This design was run with a modified .lib file in place of the original IHP SG13G2 PDK's. Gate delays, capacitances and power were changed (see the excerpt below), so these are not the results of the original IHP SG13G2. The PDK's .lef, .gds and wire RC files are unchanged.

==> src/rtl/serial_nbit_subtractor.sv <==
// Bit-serial N-bit subtractor: one difference bit per clock, LSB first.
// Define SUB_OVERFLOW_EN to add the registered signed-overflow output ovf.
module serial_nbit_subtractor #(
    parameter int unsigned N = 8
) (
    input  logic         clk,
    input  logic         rst_n,
    input  logic         start,
    input  logic [N-1:0] X,
    input  logic [N-1:0] Y,
    input  logic         bin,
    output logic [N-1:0] D,
`ifdef SUB_OVERFLOW_EN
    output logic         ovf,
`endif
    output logic         bout,
    output logic         busy,
    output logic         done
);

    localparam int unsigned CW = $clog2(N + 1);

    typedef enum logic [1:0] {
        IDLE = 2'd0,
        RUN  = 2'd1,
        DONE = 2'd2
    } state_t;

    state_t         state_q, state_d;
    logic [N-1:0]   x_q, x_d;
    logic [N-1:0]   y_q, y_d;
    logic [N-1:0]   r_q, r_d;
    logic [N-1:0]   d_q, d_d;
    logic [CW-1:0]  cnt_q, cnt_d;
    logic           b_q, b_d;
    logic           bout_q, bout_d;
`ifdef SUB_OVERFLOW_EN
    logic           ovf_q, ovf_d;
`endif

    logic xi, yi, di, bn, last;

    assign xi   = x_q[0];
    assign yi   = y_q[0];
    assign di   = xi ^ yi ^ b_q;
    assign bn   = (~xi & yi) | (~(xi ^ yi) & b_q);
    assign last = (cnt_q == CW'(N - 1));

    always_comb begin
        state_d = state_q;
        x_d     = x_q;
        y_d     = y_q;
        r_d     = r_q;
        d_d     = d_q;
        cnt_d   = cnt_q;
        b_d     = b_q;
        bout_d  = bout_q;
`ifdef SUB_OVERFLOW_EN
        ovf_d   = ovf_q;
`endif
        unique case (state_q)
            IDLE, DONE: begin
                if (start) begin
                    x_d     = X;
                    y_d     = Y;
                    b_d     = bin;
                    cnt_d   = '0;
                    state_d = RUN;
                end else begin
                    state_d = IDLE;
                end
            end
            RUN: begin
                x_d   = x_q >> 1;
                y_d   = y_q >> 1;
                b_d   = bn;
                // difference bits enter at the MSB and drift down to bit 0
                r_d   = {di, r_q[N-1:1]};
                cnt_d = cnt_q + CW'(1);
                if (last) begin
                    d_d     = {di, r_q[N-1:1]};
                    bout_d  = bn;
`ifdef SUB_OVERFLOW_EN
                    ovf_d   = bn ^ b_q;
`endif
                    state_d = DONE;
                end
            end
            default: state_d = IDLE;
        endcase
    end

    always_ff @(posedge clk or negedge rst_n) begin
        if (!rst_n) begin
            state_q <= IDLE;
            x_q     <= '0;
            y_q     <= '0;
            r_q     <= '0;
            d_q     <= '0;
            cnt_q   <= '0;
            b_q     <= 1'b0;
            bout_q  <= 1'b0;
`ifdef SUB_OVERFLOW_EN
            ovf_q   <= 1'b0;
`endif
        end else begin
            state_q <= state_d;
            x_q     <= x_d;
            y_q     <= y_d;
            r_q     <= r_d;
            d_q     <= d_d;
            cnt_q   <= cnt_d;
            b_q     <= b_d;
            bout_q  <= bout_d;
`ifdef SUB_OVERFLOW_EN
            ovf_q   <= ovf_d;
`endif
        end
    end

    assign D    = d_q;
    assign bout = bout_q;
`ifdef SUB_OVERFLOW_EN
    assign ovf  = ovf_q;
`endif
    assign busy = (state_q == RUN);
    assign done = (state_q == DONE);

endmodule
==> config.mk <==
export PLATFORM = ihp-sg13g2
export DESIGN_NAME = serial_nbit_subtractor
export DESIGN_NICKNAME = d
export VERILOG_FILES = /design/src/rtl/serial_nbit_subtractor.sv
export SDC_FILE = /design/constraint.sdc
export NUM_CORES = 1
export LEC_CHECK = 0
export BUFFER_PORTS_ARGS = -buffer_cell sg13g2_buf_4
export CAP_MARGIN = 10
export CORE_ASPECT_RATIO = 1.1
export CORE_MARGIN = 20
export CORE_UTILIZATION = 40
export CTS_CLUSTER_DIAMETER = 80
export DETAILED_ROUTE_END_ITERATION = 6
export LIB_FILES = /design/modified/sg13g2_stdcell_typ_1p20V_25C.lib
export PLACE_DENSITY = 0.6
export SLEW_MARGIN = 20
export SYNTH_ARGS = -nofsm -noshare
export SYNTH_HDL_FRONTEND = slang
export SYNTH_SLANG_ARGS = --single-unit
==> constraint.sdc <==
create_clock -name clk -period 1.9 [get_ports clk]
set_clock_uncertainty 0.1 [all_clocks]
set_input_delay 0.38 -clock clk [delete_from_list [all_inputs] [get_ports clk]]
set_output_delay 0.38 -clock clk [all_outputs]
set_load 0.02 [all_outputs]
==> ihp-sg13g2_excerpts/config.mk <==
# Some lines of ihp-sg13g2/config.mk
# A value set with ?= is a default, which the design's own settings replace.
export DONT_USE_CELLS += \
sg13g2_lgcp_1 \
sg13g2_sighold \
sg13g2_slgcp_1 \
sg13g2_dfrbp_2
export IO_PLACER_V ?= Metal2
export IO_PLACER_H ?= Metal3
export MIN_ROUTING_LAYER    ?= Metal2
export MAX_ROUTING_LAYER    ?= Metal5
==> ihp-sg13g2_excerpts/tech.lef <==
# Some lines of ihp-sg13g2/lef/sg13g2_tech.lef
LAYER Metal2
  TYPE ROUTING ;
  DIRECTION VERTICAL ;
  PITCH 0.48 ;
  WIDTH 0.20 ;
END Metal2
LAYER Metal3
  TYPE ROUTING ;
  DIRECTION HORIZONTAL ;
  PITCH 0.42 ;
  WIDTH 0.20 ;
END Metal3
LAYER Metal4
  TYPE ROUTING ;
  DIRECTION VERTICAL ;
  PITCH 0.48 ;
  WIDTH 0.20 ;
END Metal4
LAYER Metal5
  TYPE ROUTING ;
  DIRECTION HORIZONTAL ;
  PITCH 0.42 ;
  WIDTH 0.20 ;
END Metal5
# Some lines of ihp-sg13g2/lef/sg13g2_stdcell.lef
SITE CoreSite
  CLASS CORE ;
  SIZE 0.48 BY 3.78 ;
END CoreSite
==> ihp-sg13g2_excerpts/setRC.tcl <==
# Some lines of ihp-sg13g2/setRC.tcl
# Resistance in kohm and capacitance in pF, per um of wire. Final timing uses extracted values instead.
set_layer_rc -layer Metal2 -resistance 2.53519E-03 -capacitance 1.69121E-04
set_layer_rc -layer Metal3 -resistance 1.54329E-03 -capacitance 1.82832E-04
set_layer_rc -layer Metal4 -resistance 6.31424E-04 -capacitance 1.66454E-04
set_layer_rc -layer Metal5 -resistance 6.84051E-04 -capacitance 8.57431E-05
set_wire_rc -signal -resistance 2.07259E-03 -capacitance 1.73072E-04
set_wire_rc -clock -resistance 2.48603E-03 -capacitance 1.44812E-04
==> ihp-sg13g2_excerpts/modified/cells.lib <==
/* modified .lib (not the original values) */
/* Excerpt of the modified library that the flow read. It holds, for a selection of cell families,
   the type with the most total area after synthesis of the first run. Some cells of the worst setup
   path after synthesis of the first run are included. Delay tables are given for some arcs of that
   path, cut to the rows and columns near its slews and loads. Where several tables fit an arc's
   edges, the slowest sets its delay; tables that set no delay on this path are left out. Further
   tables are examples, with their first few index points only. Other cells, attributes and tables
   are omitted. */
/* /design/modified/sg13g2_stdcell_typ_1p20V_25C.lib (modified) */
library (sg13g2_stdcell_typ_1p20V_25C) {
  delay_model : table_lookup;
  capacitive_load_unit (1,pf);
  leakage_power_unit : "1pW";
  time_unit : "1ns";
  voltage_unit : "1V";
  nom_voltage : 1.2;
  power_lut_template (POWER_7x7ds1) {
    variable_1 : input_transition_time;
    variable_2 : total_output_net_capacitance;
  }
  lu_table_template (TIMING_DELAY_7x7ds1) {
    variable_1 : input_net_transition;
    variable_2 : total_output_net_capacitance;
  }
  power_lut_template (passive_POWER_7x1ds1) {
    variable_1 : input_transition_time;
  }
  cell (sg13g2_a21oi_1) {
    area : 9.072;
    cell_leakage_power : 60.6728;
    pin (Y) {
      direction : "output";
      function : "!((A1*A2)+B1)";
      timing () {
        related_pin : "B1";
        timing_sense : negative_unate;
        timing_type : combinational;
        when : "(A1 * !A2)";
        cell_rise (TIMING_DELAY_7x7ds1) {
          index_1 ("0.0186, 0.0966");
          index_2 ("0.001, 0.0234, 0.039");
          values ( \
            "0.0424817, 0.170767, 0.257722", \
            "0.0686152, 0.204594, 0.291787" \
          );
        }
      }
    }
    pin (A1) {
      direction : "input";
      capacitance : 0.00304406;
      rise_capacitance : 0.00301578;
      fall_capacitance : 0.00307234;
    }
    pin (A2) {
      direction : "input";
      capacitance : 0.00307998;
      rise_capacitance : 0.00312678;
      fall_capacitance : 0.00303319;
    }
    pin (B1) {
      direction : "input";
      capacitance : 0.00290707;
      rise_capacitance : 0.00297829;
      fall_capacitance : 0.00283587;
    }
  }
  cell (sg13g2_buf_2) {
    area : 9.072;
    cell_leakage_power : 134.343;
    pin (X) {
      direction : "output";
      function : "A";
      timing () {
        related_pin : "A";
        timing_sense : positive_unate;
        timing_type : combinational;
        cell_rise (TIMING_DELAY_7x7ds1) {
          index_1 ("0.0966, 0.174, 0.3294");
          index_2 ("0.001, 0.0468");
          values ( \
            "0.139328, 0.245437", \
            "0.175422, 0.283739", \
            "0.22766, 0.342278" \
          );
        }
      }
    }
    pin (A) {
      direction : "input";
      capacitance : 0.00374554;
      rise_capacitance : 0.00380809;
      fall_capacitance : 0.00368299;
    }
  }
  cell (sg13g2_dfrbpq_1) {
    area : 48.9888;
    cell_leakage_power : 530.937;
    pin (Q) {
      direction : "output";
      function : "IQ";
      timing () {
        related_pin : "CLK";
        timing_sense : non_unate;
        timing_type : rising_edge;
        cell_rise (TIMING_DELAY_7x7ds1) {
          index_1 ("0.0186, 0.0966, 0.174");
          index_2 ("0.001, 0.0234");
          values ( \
            "0.200079, 0.283592", \
            "0.24817, 0.332419", \
            "0.281027, 0.36512" \
          );
        }
      }
    }
    pin (CLK) {
      direction : "input";
      capacitance : 0.00326822;
      rise_capacitance : 0.00350383;
      fall_capacitance : 0.00299334;
      internal_power () {
        rise_power (passive_POWER_7x1ds1) {
          index_1 ("0.0186, 0.0966");
          values ( \
            "0.00839557, 0.00810198" \
          );
        }
      }
    }
    pin (D) {
      direction : "input";
      capacitance : 0.00167515;
      rise_capacitance : 0.00166325;
      fall_capacitance : 0.00168707;
    }
    pin (RESET_B) {
      direction : "input";
      capacitance : 0.00600226;
      rise_capacitance : 0.00601398;
      fall_capacitance : 0.00599249;
    }
    ff (IQ,IQN) {
      clear : "RESET_B'";
      clocked_on : "CLK";
      next_state : "D";
    }
  }
  cell (sg13g2_inv_1) {
    area : 5.4432;
    cell_leakage_power : 34.0217;
    pin (Y) {
      direction : "output";
      function : "!(A)";
      timing () {
        related_pin : "A";
        timing_sense : negative_unate;
        timing_type : combinational;
        cell_rise (TIMING_DELAY_7x7ds1) {
          index_1 ("0.0186, 0.0966, 0.174");
          index_2 ("0.001, 0.0234");
          values ( \
            "0.0180969, 0.0747093", \
            "0.0350534, 0.112094", \
            "0.0435242, 0.141706" \
          );
        }
      }
    }
    pin (A) {
      direction : "input";
      capacitance : 0.00289612;
      rise_capacitance : 0.00294839;
      fall_capacitance : 0.00284387;
    }
  }
  cell (sg13g2_mux2_1) {
    area : 18.144;
    cell_leakage_power : 125.633;
    pin (X) {
      direction : "output";
      function : "(!S*A0)+(S*A1)";
      timing () {
        related_pin : "A0";
        timing_sense : positive_unate;
        timing_type : combinational;
        cell_rise (TIMING_DELAY_7x7ds1) {
          index_1 ("0.0186, 0.0966");
          index_2 ("0.001, 0.0234, 0.039");
          values ( \
            "0.0987584, 0.187037, 0.242526", \
            "0.143152, 0.231846, 0.287456" \
          );
        }
      }
      internal_power () {
        related_pin : "S";
        rise_power (POWER_7x7ds1) {
          index_1 ("0.0186, 0.0966");
          index_2 ("0.001, 0.0234");
          values ( \
            "0.00998445, 0.0104031", \
            "0.00988397, 0.0102814" \
          );
        }
      }
    }
    pin (A0) {
      direction : "input";
      capacitance : 0.0030308;
      rise_capacitance : 0.00307708;
      fall_capacitance : 0.00298451;
    }
    pin (A1) {
      direction : "input";
      capacitance : 0.00314422;
      rise_capacitance : 0.00319032;
      fall_capacitance : 0.00309813;
    }
    pin (S) {
      direction : "input";
      capacitance : 0.00550484;
      rise_capacitance : 0.00555528;
      fall_capacitance : 0.00545439;
    }
  }
  cell (sg13g2_nand2_1) {
    area : 7.2576;
    cell_leakage_power : 71.4961;
    pin (Y) {
      direction : "output";
      function : "!(A*B)";
      timing () {
        related_pin : "A";
        timing_sense : negative_unate;
        timing_type : combinational;
        cell_rise (TIMING_DELAY_7x7ds1) {
          index_1 ("0.0186, 0.0966");
          index_2 ("0.001, 0.0234");
          values ( \
            "0.0199918, 0.0764371", \
            "0.0384609, 0.113971" \
          );
        }
      }
    }
    pin (A) {
      direction : "input";
      capacitance : 0.00401144;
      rise_capacitance : 0.00406942;
      fall_capacitance : 0.00395347;
    }
    pin (B) {
      direction : "input";
      capacitance : 0.00413959;
      rise_capacitance : 0.00430348;
      fall_capacitance : 0.00397568;
    }
  }
  cell (sg13g2_nor2b_1) {
    area : 9.072;
    cell_leakage_power : 122.443;
    pin (Y) {
      direction : "output";
      function : "!(A+!B_N)";
      timing () {
        related_pin : "A";
        timing_sense : negative_unate;
        timing_type : combinational;
        cell_fall (TIMING_DELAY_7x7ds1) {
          index_1 ("0.0186, 0.0966, 0.174, 0.3294");
          index_2 ("0.001, 0.0234, 0.039");
          values ( \
            "0.0356398, 0.120151, 0.176384", \
            "0.0702191, 0.195254, 0.256371", \
            "0.0888045, 0.251265, 0.323022", \
            "0.112078, 0.335045, 0.427531" \
          );
        }
      }
    }
    pin (A) {
      direction : "input";
      capacitance : 0.00444369;
      rise_capacitance : 0.00455602;
      fall_capacitance : 0.00433136;
    }
    pin (B_N) {
      direction : "input";
      capacitance : 0.00344421;
      rise_capacitance : 0.00349012;
      fall_capacitance : 0.00339832;
    }
  }
  cell (sg13g2_nor2b_2) {
    area : 12.7008;
    pin (Y) {
      direction : "output";
      function : "!(A+!B_N)";
      timing () {
        related_pin : "B_N";
        timing_sense : positive_unate;
        timing_type : combinational;
        cell_rise (TIMING_DELAY_7x7ds1) {
          index_1 ("0.0186, 0.0966");
          index_2 ("0.001, 0.0468");
          values ( \
            "0.128048, 0.348791", \
            "0.190032, 0.410967" \
          );
        }
      }
    }
    pin (A) {
      direction : "input";
      capacitance : 0.00862091;
      rise_capacitance : 0.00885853;
      fall_capacitance : 0.0083833;
    }
    pin (B_N) {
      direction : "input";
      capacitance : 0.00407431;
      rise_capacitance : 0.00414203;
      fall_capacitance : 0.0040066;
    }
  }
  cell (sg13g2_o21ai_1) {
    area : 9.072;
    cell_leakage_power : 79.7832;
    pin (Y) {
      direction : "output";
      function : "!((A1+A2)*B1)";
      timing () {
        related_pin : "A2";
        timing_sense : negative_unate;
        timing_type : combinational;
        cell_fall (TIMING_DELAY_7x7ds1) {
          index_1 ("0.0186, 0.0966");
          index_2 ("0.001, 0.0234, 0.039");
          values ( \
            "0.0515123, 0.175112, 0.259197", \
            "0.0819609, 0.221051, 0.306222" \
          );
        }
      }
      internal_power () {
        related_pin : "B1";
        rise_power (POWER_7x7ds1) {
          index_1 ("0.0186, 0.0966");
          index_2 ("0.001, 0.0234");
          values ( \
            "0.00144996, 0.00188966", \
            "0.00131865, 0.00168758" \
          );
        }
      }
    }
    pin (A1) {
      direction : "input";
      capacitance : 0.00505732;
      rise_capacitance : 0.00519627;
      fall_capacitance : 0.00491838;
    }
    pin (A2) {
      direction : "input";
      capacitance : 0.0050109;
      rise_capacitance : 0.00529131;
      fall_capacitance : 0.00473049;
    }
    pin (B1) {
      direction : "input";
      capacitance : 0.00481445;
      rise_capacitance : 0.00494943;
      fall_capacitance : 0.00467946;
    }
  }
  cell (sg13g2_xnor2_1) {
    area : 14.5152;
    cell_leakage_power : 130.494;
    pin (Y) {
      direction : "output";
      function : "!(A^B)";
      timing () {
        related_pin : "A";
        timing_sense : non_unate;
        timing_type : combinational;
        cell_rise (TIMING_DELAY_7x7ds1) {
          index_1 ("0.0186, 0.0966");
          index_2 ("0.001, 0.0234");
          values ( \
            "0.0750666, 0.257253", \
            "0.113074, 0.301645" \
          );
        }
      }
    }
    pin (A) {
      direction : "input";
      capacitance : 0.0075332;
      rise_capacitance : 0.00757767;
      fall_capacitance : 0.00748872;
    }
    pin (B) {
      direction : "input";
      capacitance : 0.00681834;
      rise_capacitance : 0.00684688;
      fall_capacitance : 0.00678979;
    }
  }
}
Results with the modified .lib:
Word-level counts from Yosys, hierarchy flattened

Index checks and enable logic that the tools add are counted.

$add $sub $neg: 1
Equal/unequal tests: 5
Multiplexer cells: 11
Bitwise logic cells: 7
Reduce and logical (&&, ||, !) cells: 5

Operators by type and width:

| kind                                                 | count |
|---|---|
| case mux 8 bit (2 select lines)                      | 2 |
| two-way mux 8 bit                                    | 2 |
| case mux 4 bit (2 select lines)                      | 1 |
| adder 4 x 1 -> 4 bit (second input constant)         | 1 |
| equality test 4 x 3 -> 1 bit (second input constant) | 1 |
| two-way mux 4 bit                                    | 1 |
| case mux 2 bit (2 select lines)                      | 1 |
| AND reduction 2 bit                                  | 2 |
| bitwise AND 1 bit                                    | 2 |
| equality test 2 x 1 -> 1 bit (second input constant) | 1 |
| equality test 2 bit (second input constant)          | 1 |
| logical NOT 2 bit                                    | 1 |
| two-way mux 1 bit                                    | 2 |
| two-way mux 2 bit                                    | 1 |
| != test 2 x 1 -> 1 bit (second input constant)       | 1 |
| != test 2 bit (second input constant)                | 1 |
| NOT 1 bit                                            | 2 |
| case mux 1 bit (2 select lines)                      | 1 |
| nonzero test 2 bit                                   | 1 |
| OR reduction 2 bit                                   | 1 |
| XOR 1 bit                                            | 2 |
| OR 1 bit                                             | 1 |

Register bits: 40
Logic and storage cells: 37

Depth between registers and ports, before layout

Gate-level depths: netlist of the first run.

Depth after elaboration: 5
Mapped depth: 6

Worst setup path after synthesis of the first run

Ideal clock, no wire load.

Path kind: in2reg
Start: input port start
End: register x_q[0]
Library setup time: 0.174 ns
Arrival time: 1.200 ns
Data required time: 1.626 ns
Slack: 0.426 ns
Cell stages on the path: 5
Buffers on the path: 1
Cell sequence: nor2b_2 -> buf_2 -> nor2b_1 -> a21oi_1 -> o21ai_1

Word-level cells in the longest chain between the ends: 2

Ends and longest elaborated chain:

| element                       | RTL line | source |
|---|---|---|
| from (decl)                   | 8        | `input logic start,` |
| != test 2 bit (no line)       | n/a      |  |
| AND reduction 2 bit (no line) | n/a      |  |
| to (signal assigned)          | 96       | `x_q <= '0;` |
| to (signal assigned)          | 108      | `x_q <= x_d;` |
| to (decl)                     | 30       | `logic [N-1:0] x_q, x_d;` |

No other way between the ends.
A chain may end at the register's enable or synchronous reset.

Worst setup path after layout of the first run

Start: register state_q[0]
End: register d_q[0] (netlist: D[0])

Word-level cells in the longest chain between the ends: 2

Ends and longest elaborated chain:

| element                       | RTL line | source |
|---|---|---|
| from (decl)                   | 29       | `state_t state_q, state_d;` |
| from (signal assigned)        | 107      | `state_q <= state_d;` |
| equality test 2 x 1 -> 1 bit  | 61       | `unique case (state_q)` |
| AND reduction 2 bit (no line) | n/a      |  |
| to (signal assigned)          | 99       | `d_q <= '0;` |
| to (signal assigned)          | 111      | `d_q <= d_d;` |
| to (decl)                     | 33       | `logic [N-1:0] d_q, d_d;` |

No other way between the ends.

Use of the excerpt's cells after synthesis of the first run

Cells by type:

| cell type       | count | total area (um^2) |
|---|---|---|
| dfrbpq_1        | 39    | 1910.6 |
| mux2_1          | 18    | 326.6 |
| o21ai_1         | 17    | 154.2 |
| nor2b_1         | 15    | 136.1 |
| a21oi_1         | 14    | 127.0 |
| nand2_1         | 17    | 123.4 |
| buf_2           | 7     | 63.5 |
| xnor2_1         | 2     | 29.0 |
| nor2b_2         | 1     | 12.7 |
| inv_1           | 2     | 10.9 |
| other types (9) | 17    | 181.3 |
| all cells       | 149   | 3075.3 |

Slew, load and delay along the worst setup path after synthesis of the first run

Ideal clock, no wire load.

Path kind: in2reg
Input arrival: 0.3800 ns

Arcs:

| cell type | pins   | edge in and out | slew at the input (ns) | fanout | load (pF) | arc delay (ns) |
|---|---|---|---|---|---|---|
| nor2b_2   | B_N->Y | rise->rise      | 0.0000                 | 7      | 0.0306    | 0.2561 |
| buf_2     | A->X   | rise->rise      | 0.2396                 | 10     | 0.0456    | 0.3054 |
| nor2b_1   | A->Y   | rise->fall      | 0.1555                 | 1      | 0.0028    | 0.0969 |
| a21oi_1   | B1->Y  | fall->rise      | 0.0668                 | 1      | 0.0053    | 0.0841 |
| o21ai_1   | A2->Y  | rise->fall      | 0.0746                 | 1      | 0.0017    | 0.0775 |

Arrival time: 1.2001 ns
Data required time: 1.6263 ns
Slack: 0.4262 ns

Results with the modified .lib:
==> results.sh, run 1 <==
export IMPL_status="completed"
export IMPL_path_max_fanout=8
export IMPL_synth_most_common_cell="dfrbpq_1"
export IMPL_maxCapViolations=0
export IMPL_viasPerCell=5.96
export IMPL_drt_total_wl_um=4990
export IMPL_yosysUniqueCellTypes=19
export IMPL_final_nets=223
export IMPL_crit_path_end_kind="flop"
export IMPL_antenna_found_initial=0
export IMPL_cts_htree_levels=3
export IMPL_die_area_sq_um=16300
export IMPL_fillers=414
export IMPL_crit_path_start_kind="flop"
export IMPL_placed_area_sq_um=3610
export IMPL_ant_nets=0
export IMPL_critPathArrivalTime_ps=1920
export IMPL_core_area_sq_um=7220
export IMPL_synth_avg_cell_area_sq_um=20.6
export IMPL_final_max_slew_viol_count=0
export IMPL_dr_total_vias=1204
export IMPL_drv_fanout=0
export IMPL_fin_tns_setup_ps=0
export IMPL_ios=31
export IMPL_die_y_um=132
export IMPL_clkSlewWorstSetupHoldPaths_ps=70
export IMPL_synth_seq_area_share=0.621
export IMPL_post_route_period_util=0.932
export IMPL_grt_pass1_vias=1291
export IMPL_cts_sinks=39
export IMPL_irDropWorstVdd_uv=2950
export IMPL_tightest_slew_ps=396
export IMPL_grt_total_usage=0.0457
export IMPL_drive_above_1_share=0.233
export IMPL_setup_viol=0
export IMPL_cts_tree="done"
export IMPL_total_leakage_power_uw=0.210
export IMPL_synth_flop_cell="dfrbpq_1"
export IMPL_synthCells=149
export IMPL_io_buffer_count=30
export IMPL_diodes=0
export IMPL_top_layer="Metal4"
export IMPL_synth_warnings=1
export IMPL_cts_buffers=9
export IMPL_overflow=0
export IMPL_ctsRootBufferMaster="buf_4"
export IMPL_synth_common_cells="dfrbpq_1, mux2_1, nand2_1, o21ai_1, nor2b_1"
export IMPL_route_detailed_drc=0
export IMPL_synth_top_cell_by_area="dfrbpq_1"
export IMPL_die_w_um=124
export IMPL_first_pass_iters=4
export IMPL_synth_area_leaders="dfrbpq_1, mux2_1, o21ai_1, nor2b_1, a21oi_1"
export IMPL_area_growth_syn_to_layout_pct=21.9
export IMPL_ys_ff_latch=39
export IMPL_cts_buffer_depth=2
export IMPL_route_metal3_wl_um=2380
export IMPL_wl_metal4_um=72
export IMPL_postCtsSetupBuffers=0
export IMPL_ctsResizeCount=0
export IMPL_finalCriticalPeriod_ps=1770
export IMPL_final_hold_viol_count=0
export IMPL_wl_per_cell_um=24.7
export IMPL_insertion_delay_ps=390
export IMPL_synth_area_sq_um=3080
export IMPL_relSlewSlack=0.842
export IMPL_start_util=0.426
export IMPL_synth_top_area_frac=0.621
export IMPL_drt_initial_drc_count=65
export IMPL_grt_pass1_wl_um=8060
export IMPL_synthesis_nets=169
export IMPL_powerDensity_nw_per_um2=682
export IMPL_required_ps=2040
export IMPL_rows=23
export IMPL_hold_class="input pin to flop"
export IMPL_rsz0062_at_grt="no"
export IMPL_grt_max_degree=9
export IMPL_timing_fmax_ghz=0.565
export IMPL_nWellTaps=0
export IMPL_gp_congestion=0.520
export IMPL_final_cell_area_sq_um=3750
export IMPL_wl_metal2_um=2530
export IMPL_dp_final_hpwl_um=3890
export IMPL_cts_hold_buf=0
export IMPL_critPathKind="flop to flop"
metal layers:
metal,vias up,global-route usage
Metal1,648,-
Metal3,24,0.0777
Metal4,0,0
Metal5,-,0
Metal2,532,0.109
state kept, by name, summed over array words and instances, names as in the netlist:
signal,flops
D,8
b_q,1
bout,1
cnt_q,4
r_q,7
state_q,2
x_q,8
y_q,8
final cells by class:
| class | instances | area, sq um | share of cell area |
|---|---|---|---|
| Sequential cell | 39 | 1910 | 0.510 |
| Multi-Input combinational cell | 99 | 1060 | 0.283 |
| Clock buffer | 10 | 138 | 0.0368 |
| Timing Repair Buffer | 51 | 622 | 0.166 |
| Inverter | 3 | 18.1 | 0.00484 |
cell families after synthesis:
family | after synthesis | share of synthesized area
muxes | 18 | 0.106
buffers and inverters | 11 | 0.0342
DFF | 39 | 0.621
AOI/OAI and AO/OA | 35 | 0.106
and+or+nand+nor | 43 | 0.118
xor gates and xnor gates | 3 | 0.0142
final timing paths:
| path | endpoint | slack, ps | startpoint | depth (start not counted) |
|---|---|---|---|---|
| worst max-delay path | D[0] | 130 | state_q[0] | 4 |
| worst min-delay path | y_q[7] | 110 | Y[7] | 3 |
| worst max register to register | D[0] | 130 | state_q[0] | 4 |
| worst min register to register | x_q[7] | 270 | x_q[7] | 2 |
| max in group asynchronous | D[7] | 1000 | rst_n | 2 |
| min in group asynchronous | cnt_q[1] | 180 | rst_n | 1 |
worst max-delay path: stages (launching register included):
cell and delay, ps:
dfrbpq_1 300, nand2b_1 220, nor3_2 400, buf_4 360, mux2_1 240
stage by stage:
| step | cells | hold WS [ps] | power (uW) | setup slack [ps] | utilization |
|---|---|---|---|---|---|
| after floorplan | 149 | 230 | 1930 | 426 | - |
| after global placement | 192 | 243 | 2200 | 163 | 0.500 |
| after detailed placement | 192 | 247 | 2220 | 156 | 0.500 |
| after CTS | 202 | 88.6 | 2580 | 110 | 0.519 |
| after global routing | 202 | 70.7 | 2720 | 50.0 | 0.519 |
| final | 202 | 108 | 2560 | 129 | 0.519 |
placed cells by master, fill, tap and decap left out, drive strengths merged:
| cell | instances |
|---|---|
| nand3 | 2 |
| a21o | 1 |
| nor2 | 4 |
| mux2 | 18 |
| nor2b | 16 |
| nand2 | 17 |
| nand2b | 3 |
| a22oi | 3 |
| buf | 61 |
| o21ai | 17 |
| dfrbpq | 39 |
| xnor2 | 2 |
| a21oi | 14 |
| inv | 3 |
| nor3 | 1 |
| xor2 | 1 |
where the power goes:
group          total [uW]  switching (uW)  internal [uW]
registers            1360             162           1200
logic                 836             425            410
clock network         360             201            159
total                2560             788           1770
(Power assumes the default switching activity.)
==> run 2, diff against run 1 <==
--- a/config.mk
+++ b/config.mk
@@ -8,7 +8,7 @@
 export BUFFER_PORTS_ARGS = -buffer_cell sg13g2_buf_4
 export CAP_MARGIN = 10
 export CORE_ASPECT_RATIO = 1.1
-export CORE_MARGIN = 20
+export CORE_MARGIN = 35
 export CORE_UTILIZATION = 40
 export CTS_CLUSTER_DIAMETER = 80
 export DETAILED_ROUTE_END_ITERATION = 6
==> constraint.sdc (replaced) <==
create_clock -name clk -period 2.2 [get_ports clk]
set_clock_uncertainty 0.1 [all_clocks]
set_input_delay 0.44 -clock clk [delete_from_list [all_inputs] [get_ports clk]]
set_output_delay 0.44 -clock clk [all_outputs]
set_load 0.02 [all_outputs]
Results with the modified .lib:
==> run 2 against run 1 <==
Critical path type is now flop to output pin. Largest cell class unchanged. Highest routed layer unchanged. Core utilization down 0.60 points. Clock power down 14%. Critical endpoint is now busy. Non-clock buffer count down 1. Critical path depth down 1. First-iteration DRC count down 54%.
==> results.sh, run 2 (same netlist as run 1, synthesis figures left out) <==
export IMPL_status="completed"
export IMPL_final_max_slew_viol_count=0
export IMPL_hold_path_end="y_q[7]"
export IMPL_fin_ws_ps=365
export IMPL_ant_nets=0
export IMPL_ctsResizeCount=0
export IMPL_pre_cts_ws_ps=293
export IMPL_drive_above_1_share=0.224
export IMPL_core_area_sq_um=7260
export IMPL_die_w_um=154
export IMPL_nWellTaps=0
export IMPL_layout_common_cells="dfrbpq_1, buf_4, mux2_1, buf_1"
export IMPL_power_uw=2200
export IMPL_first_pass_iters=2
export IMPL_postCtsSetupBuffers=0
export IMPL_grt_max_degree=9
export IMPL_die_area_sq_um=24900
export IMPL_total_leakage_power_uw=0.214
export IMPL_crit_path_start_kind="flop"
export IMPL_grt_total_usage=0.0320
export IMPL_critPathKind="flop to output pin"
export IMPL_final_cell_area_sq_um=3730
export IMPL_viasPerCell=5.85
export IMPL_setup_viol=0
export IMPL_required_ps=1660
export IMPL_dr_total_vias=1175
export IMPL_drv_fanout=0
export IMPL_r2r_cells=4
export IMPL_whs_path_depth=3
export IMPL_grt_pass1_wl_um=8620
export IMPL_clkSlewWorstSetupHoldPaths_ps=70
export IMPL_drt_total_wl_um=5600
export IMPL_cts_buffer_depth=2
export IMPL_relSlewSlack=0.843
export IMPL_antenna_found_initial=0
export IMPL_r2r_start="state_q[0]"
export IMPL_post_route_period_util=0.834
export IMPL_diodes=0
export IMPL_gp_congestion=0.502
export IMPL_overflow=0
export IMPL_ios=31
export IMPL_rows=23
export IMPL_cts_buffers=9
export IMPL_final_hold_viol_count=0
export IMPL_fin_tns_setup_ps=0
export IMPL_insertion_delay_ps=390
export IMPL_critPathArrivalTime_ps=1300
export IMPL_cts_htree_levels=3
export IMPL_path_max_fanout=8
export IMPL_powerDensity_nw_per_um2=590
export IMPL_dp_final_hpwl_um=4420
export IMPL_finalCriticalPeriod_ps=1840
export IMPL_crit_path_end_kind="output pin"
export IMPL_cts_sinks=39
export IMPL_irDropWorstVdd_uv=4140
export IMPL_timing_fmax_ghz=0.545
export IMPL_drt_initial_drc_count=30
export IMPL_grt_pass1_vias=1289
export IMPL_start_util=0.424
export IMPL_cts_hold_buf=0
export IMPL_maxCapViolations=0
export IMPL_area_growth_syn_to_layout_pct=21.2
export IMPL_io_buffer_count=30
export IMPL_tightest_slew_ps=393
export IMPL_wl_per_cell_um=27.9
export IMPL_rsz0062_at_grt="no"
export IMPL_final_nets=222
export IMPL_cts_tree="done"
export IMPL_die_y_um=162
export IMPL_regToRegSetupSlack_ps=450
export IMPL_ctsRootBufferMaster="buf_4"
export IMPL_hold_class="input pin to flop"
export IMPL_r2r_end="D[7]"
export IMPL_placed_area_sq_um=3590
export IMPL_route_detailed_drc=0
export IMPL_final_util=0.513
export IMPL_hp_start="Y[7]"
[run 2: changes by cell type in the layout (fill, tap and decap cells not counted), sizes merged]
cell	before	now
buf	61	60
[run 2: critical path, stage by stage (launching register included)]
cell	delay (ps)
dfrbpq_1	300
nand2b_1	230
inv_2	150
buf_4	220
[run 2: stage by stage]
step / hold WS, ps / std cells
2_1_floorplan: 230 / 149
3_3_place_gp: 249 / 191
3_5_place_dp: 259 / 191
4_1_cts: 151 / 201
5_1_grt: 139 / 201
6_report: 167 / 201
[run 2: per-layer routing]
metal | up-vias | global-route usage | routed length (um)
Metal1 | 643 | - | -
Metal2 | 522 | 0.0755 | 2960
Metal3 | 10 | 0.0543 | 2580
Metal4 | 0 | 0.000353 | 64
Metal5 | - | 0 | 0
[run 2: area by class of cell]
class,instances,area (sq um)
fill,412,3530
clock buffer,10,138
timing repair buffer,50,601
multi-input combinational,99,1060
inverter,3,18.1
sequential,39,1910
[run 2: where the power goes]
group / internal (uW) / total (uW) / switching (uW)
registers: 1030 / 1170 / 139
logic: 343 / 715 / 372
clock network: 137 / 311 / 173
total: 1510 / 2200 / 684
[run 2: worst max-delay path by stage]
stage / slack [ps] / start / end
floorplan: 670 / start / x_q[0]
global placement: 350 / start / y_q[0]
detailed placement: 290 / start / y_q[0]
CTS: 330 / state_q[0] / busy
global route: 250 / state_q[0] / busy
finish: 360 / state_q[0] / busy
==> run 3, diff against run 2 <==
==> constraint.sdc (replaced) <==
create_clock -name clk -period 1.8 [get_ports clk]
set_clock_uncertainty 0.1 [all_clocks]
set_input_delay 0.36 -clock clk [delete_from_list [all_inputs] [get_ports clk]]
set_output_delay 0.36 -clock clk [all_outputs]
set_load 0.02 [all_outputs]
Results with the modified .lib:
==> run 3 against run 2 <==
Clock power grew 23%. Register-to-register slack worse by 270 ps. Routed wire length shrank 2.8%. Sequential power up 23%. Cell area increased by 1.8%. Via count up 0.77%. Combinational power increased by 27%. Global-route usage down 0.14 points. Clock-buffer cell count did not move. Setup slack worse by 240 ps. Cell count grew 2.5%. Critical path type unchanged. Highest routed layer is now Metal5.
==> results.sh, run 3 (same netlist as run 1, synthesis figures left out) <==
export IMPL_status="completed"
export IMPL_grt_max_degree=9
export IMPL_drt_total_wl_um=5450
export IMPL_final_max_slew_viol_count=0
export IMPL_final_cells=206
export IMPL_core_area_sq_um=7260
export IMPL_ctsResizeCount=0
export IMPL_postCtsSetupBuffers=0
export IMPL_hold_path_end="x_q[7]"
export IMPL_rows=23
export IMPL_clkSlewWorstSetupHoldPaths_ps=70
export IMPL_cts_buffer_depth=2
export IMPL_diodes=0
export IMPL_cts_sinks=39
export IMPL_r2r_cells=4
export IMPL_grt_total_usage=0.0306
export IMPL_die_y_um=162
export IMPL_insertion_delay_ps=390
export IMPL_placed_area_sq_um=3660
export IMPL_required_ps=1340
export IMPL_grt_pass1_wl_um=8370
export IMPL_path_max_fanout=8
export IMPL_dp_final_hpwl_um=4370
export IMPL_drv_fanout=0
export IMPL_r2r_start="cnt_q[0]"
export IMPL_nWellTaps=0
export IMPL_final_hold_viol_count=0
export IMPL_wl_metal4_um=10
export IMPL_critPathKind="flop to output pin"
export IMPL_crit_path_end_kind="output pin"
export IMPL_critPathArrivalTime_ps=1220
export IMPL_first_pass_iters=4
export IMPL_whs_path_depth=3
export IMPL_hp_start="X[7]"
export IMPL_layout_common_cells="dfrbpq_1, buf_4, buf_1"
export IMPL_setup_viol=0
export IMPL_hold_class="input pin to flop"
export IMPL_wl_metal2_um=2870
export IMPL_finalCriticalPeriod_ps=1680
export IMPL_power_internal_uw=1880
export IMPL_clockPowerShare=0.141
export IMPL_final_util=0.523
export IMPL_dp_cells=196
export IMPL_fin_tns_setup_ps=0
export IMPL_switching_share=0.309
export IMPL_die_area_sq_um=24900
export IMPL_ctsRootBufferMaster="buf_4"
export IMPL_route_detailed_drc=0
export IMPL_irDropWorstVdd_uv=10200
export IMPL_cts_htree_levels=3
export IMPL_timing_fmax_ghz=0.597
export IMPL_total_leakage_power_uw=0.211
export IMPL_grt_pass1_vias=1257
export IMPL_viasPerCell=5.75
export IMPL_ant_nets=0
export IMPL_ios=31
export IMPL_regToRegSetupSlack_ps=180
export IMPL_crit_path_start_kind="flop"
export IMPL_cts_buffers=9
export IMPL_rsz0062_at_grt="no"
export IMPL_powerDensity_nw_per_um2=717
export IMPL_cts_hold_buf=0
export IMPL_area_growth_syn_to_layout_pct=23.4
export IMPL_drt_initial_drc_count=46
export IMPL_final_nets=227
export IMPL_gp_congestion=0.501
export IMPL_power_frac_seq=0.527
export IMPL_cts_tree="done"
export IMPL_wl_per_cell_um=26.4
export IMPL_r2r_end="D[2]"
export IMPL_antenna_found_initial=0
export IMPL_relSlewSlack=0.825
export IMPL_die_w_um=154
export IMPL_final_cell_area_sq_um=3800
export IMPL_post_route_period_util=0.931
export IMPL_pwr_share_comb=0.332
export IMPL_drive_above_1_share=0.228
export IMPL_tightest_slew_ps=439
export IMPL_route_metal3_wl_um=2560
export IMPL_start_util=0.424
export IMPL_power_switching_uw=841
export IMPL_dr_total_vias=1184
export IMPL_io_buffer_count=30
export IMPL_maxCapViolations=0
export IMPL_overflow=0
run 3: cell type report:
cell class,count,area (sq um)
timing repair buffer,55,670
sequential,39,1910
multi-input combinational,99,1060
fill,407,3470
clock buffer,10,138
inverter,3,18.1
run 3: routing by layer:
metal   global-route usage  share of wire
Metal2              0.0723           0.53
Metal3              0.0522           0.47
Metal4                   0         0.0018
Metal5                   0        0.00037
run 3: how the worst max path moves through the flow:
stage	endpoint	slack (ps)	cells after the start	start
6_report	busy	120	3	state_q[0]
3_5_place_dp	y_q[6]	130	7	start
4_1_cts	busy	100	3	state_q[0]
5_1_grt	busy	20	3	state_q[0]
2_1_floorplan	x_q[0]	350	5	start
3_3_place_gp	x_q[1]	160	7	start
run 3: through the flow:
step | total power, uW | hold slack (ps) | worst slack (ps)
2_1_floorplan | 2040 | 230 | 346
3_3_place_gp | 2360 | 249 | 162
3_5_place_dp | 2380 | 245 | 130
4_1_cts | 2760 | 80.9 | 96.6
5_1_grt | 2890 | 75.3 | 24.3
6_report | 2720 | 92.3 | 124
run 3: worst max-delay path, cell delays in order, from the launching register on:
cell,delay (ps)
dfrbpq_1,310
nand2b_1,170
inv_2,140
buf_4,210
run 3: power by group through the flow:
stage,clock (uW),sequential [uW],combinational [uW]
after floorplan,0,1460,578
after global placement,0,1450,912
after detailed placement,0,1460,918
after CTS,394,1440,923
after global routing,426,1470,992
final,383,1440,905
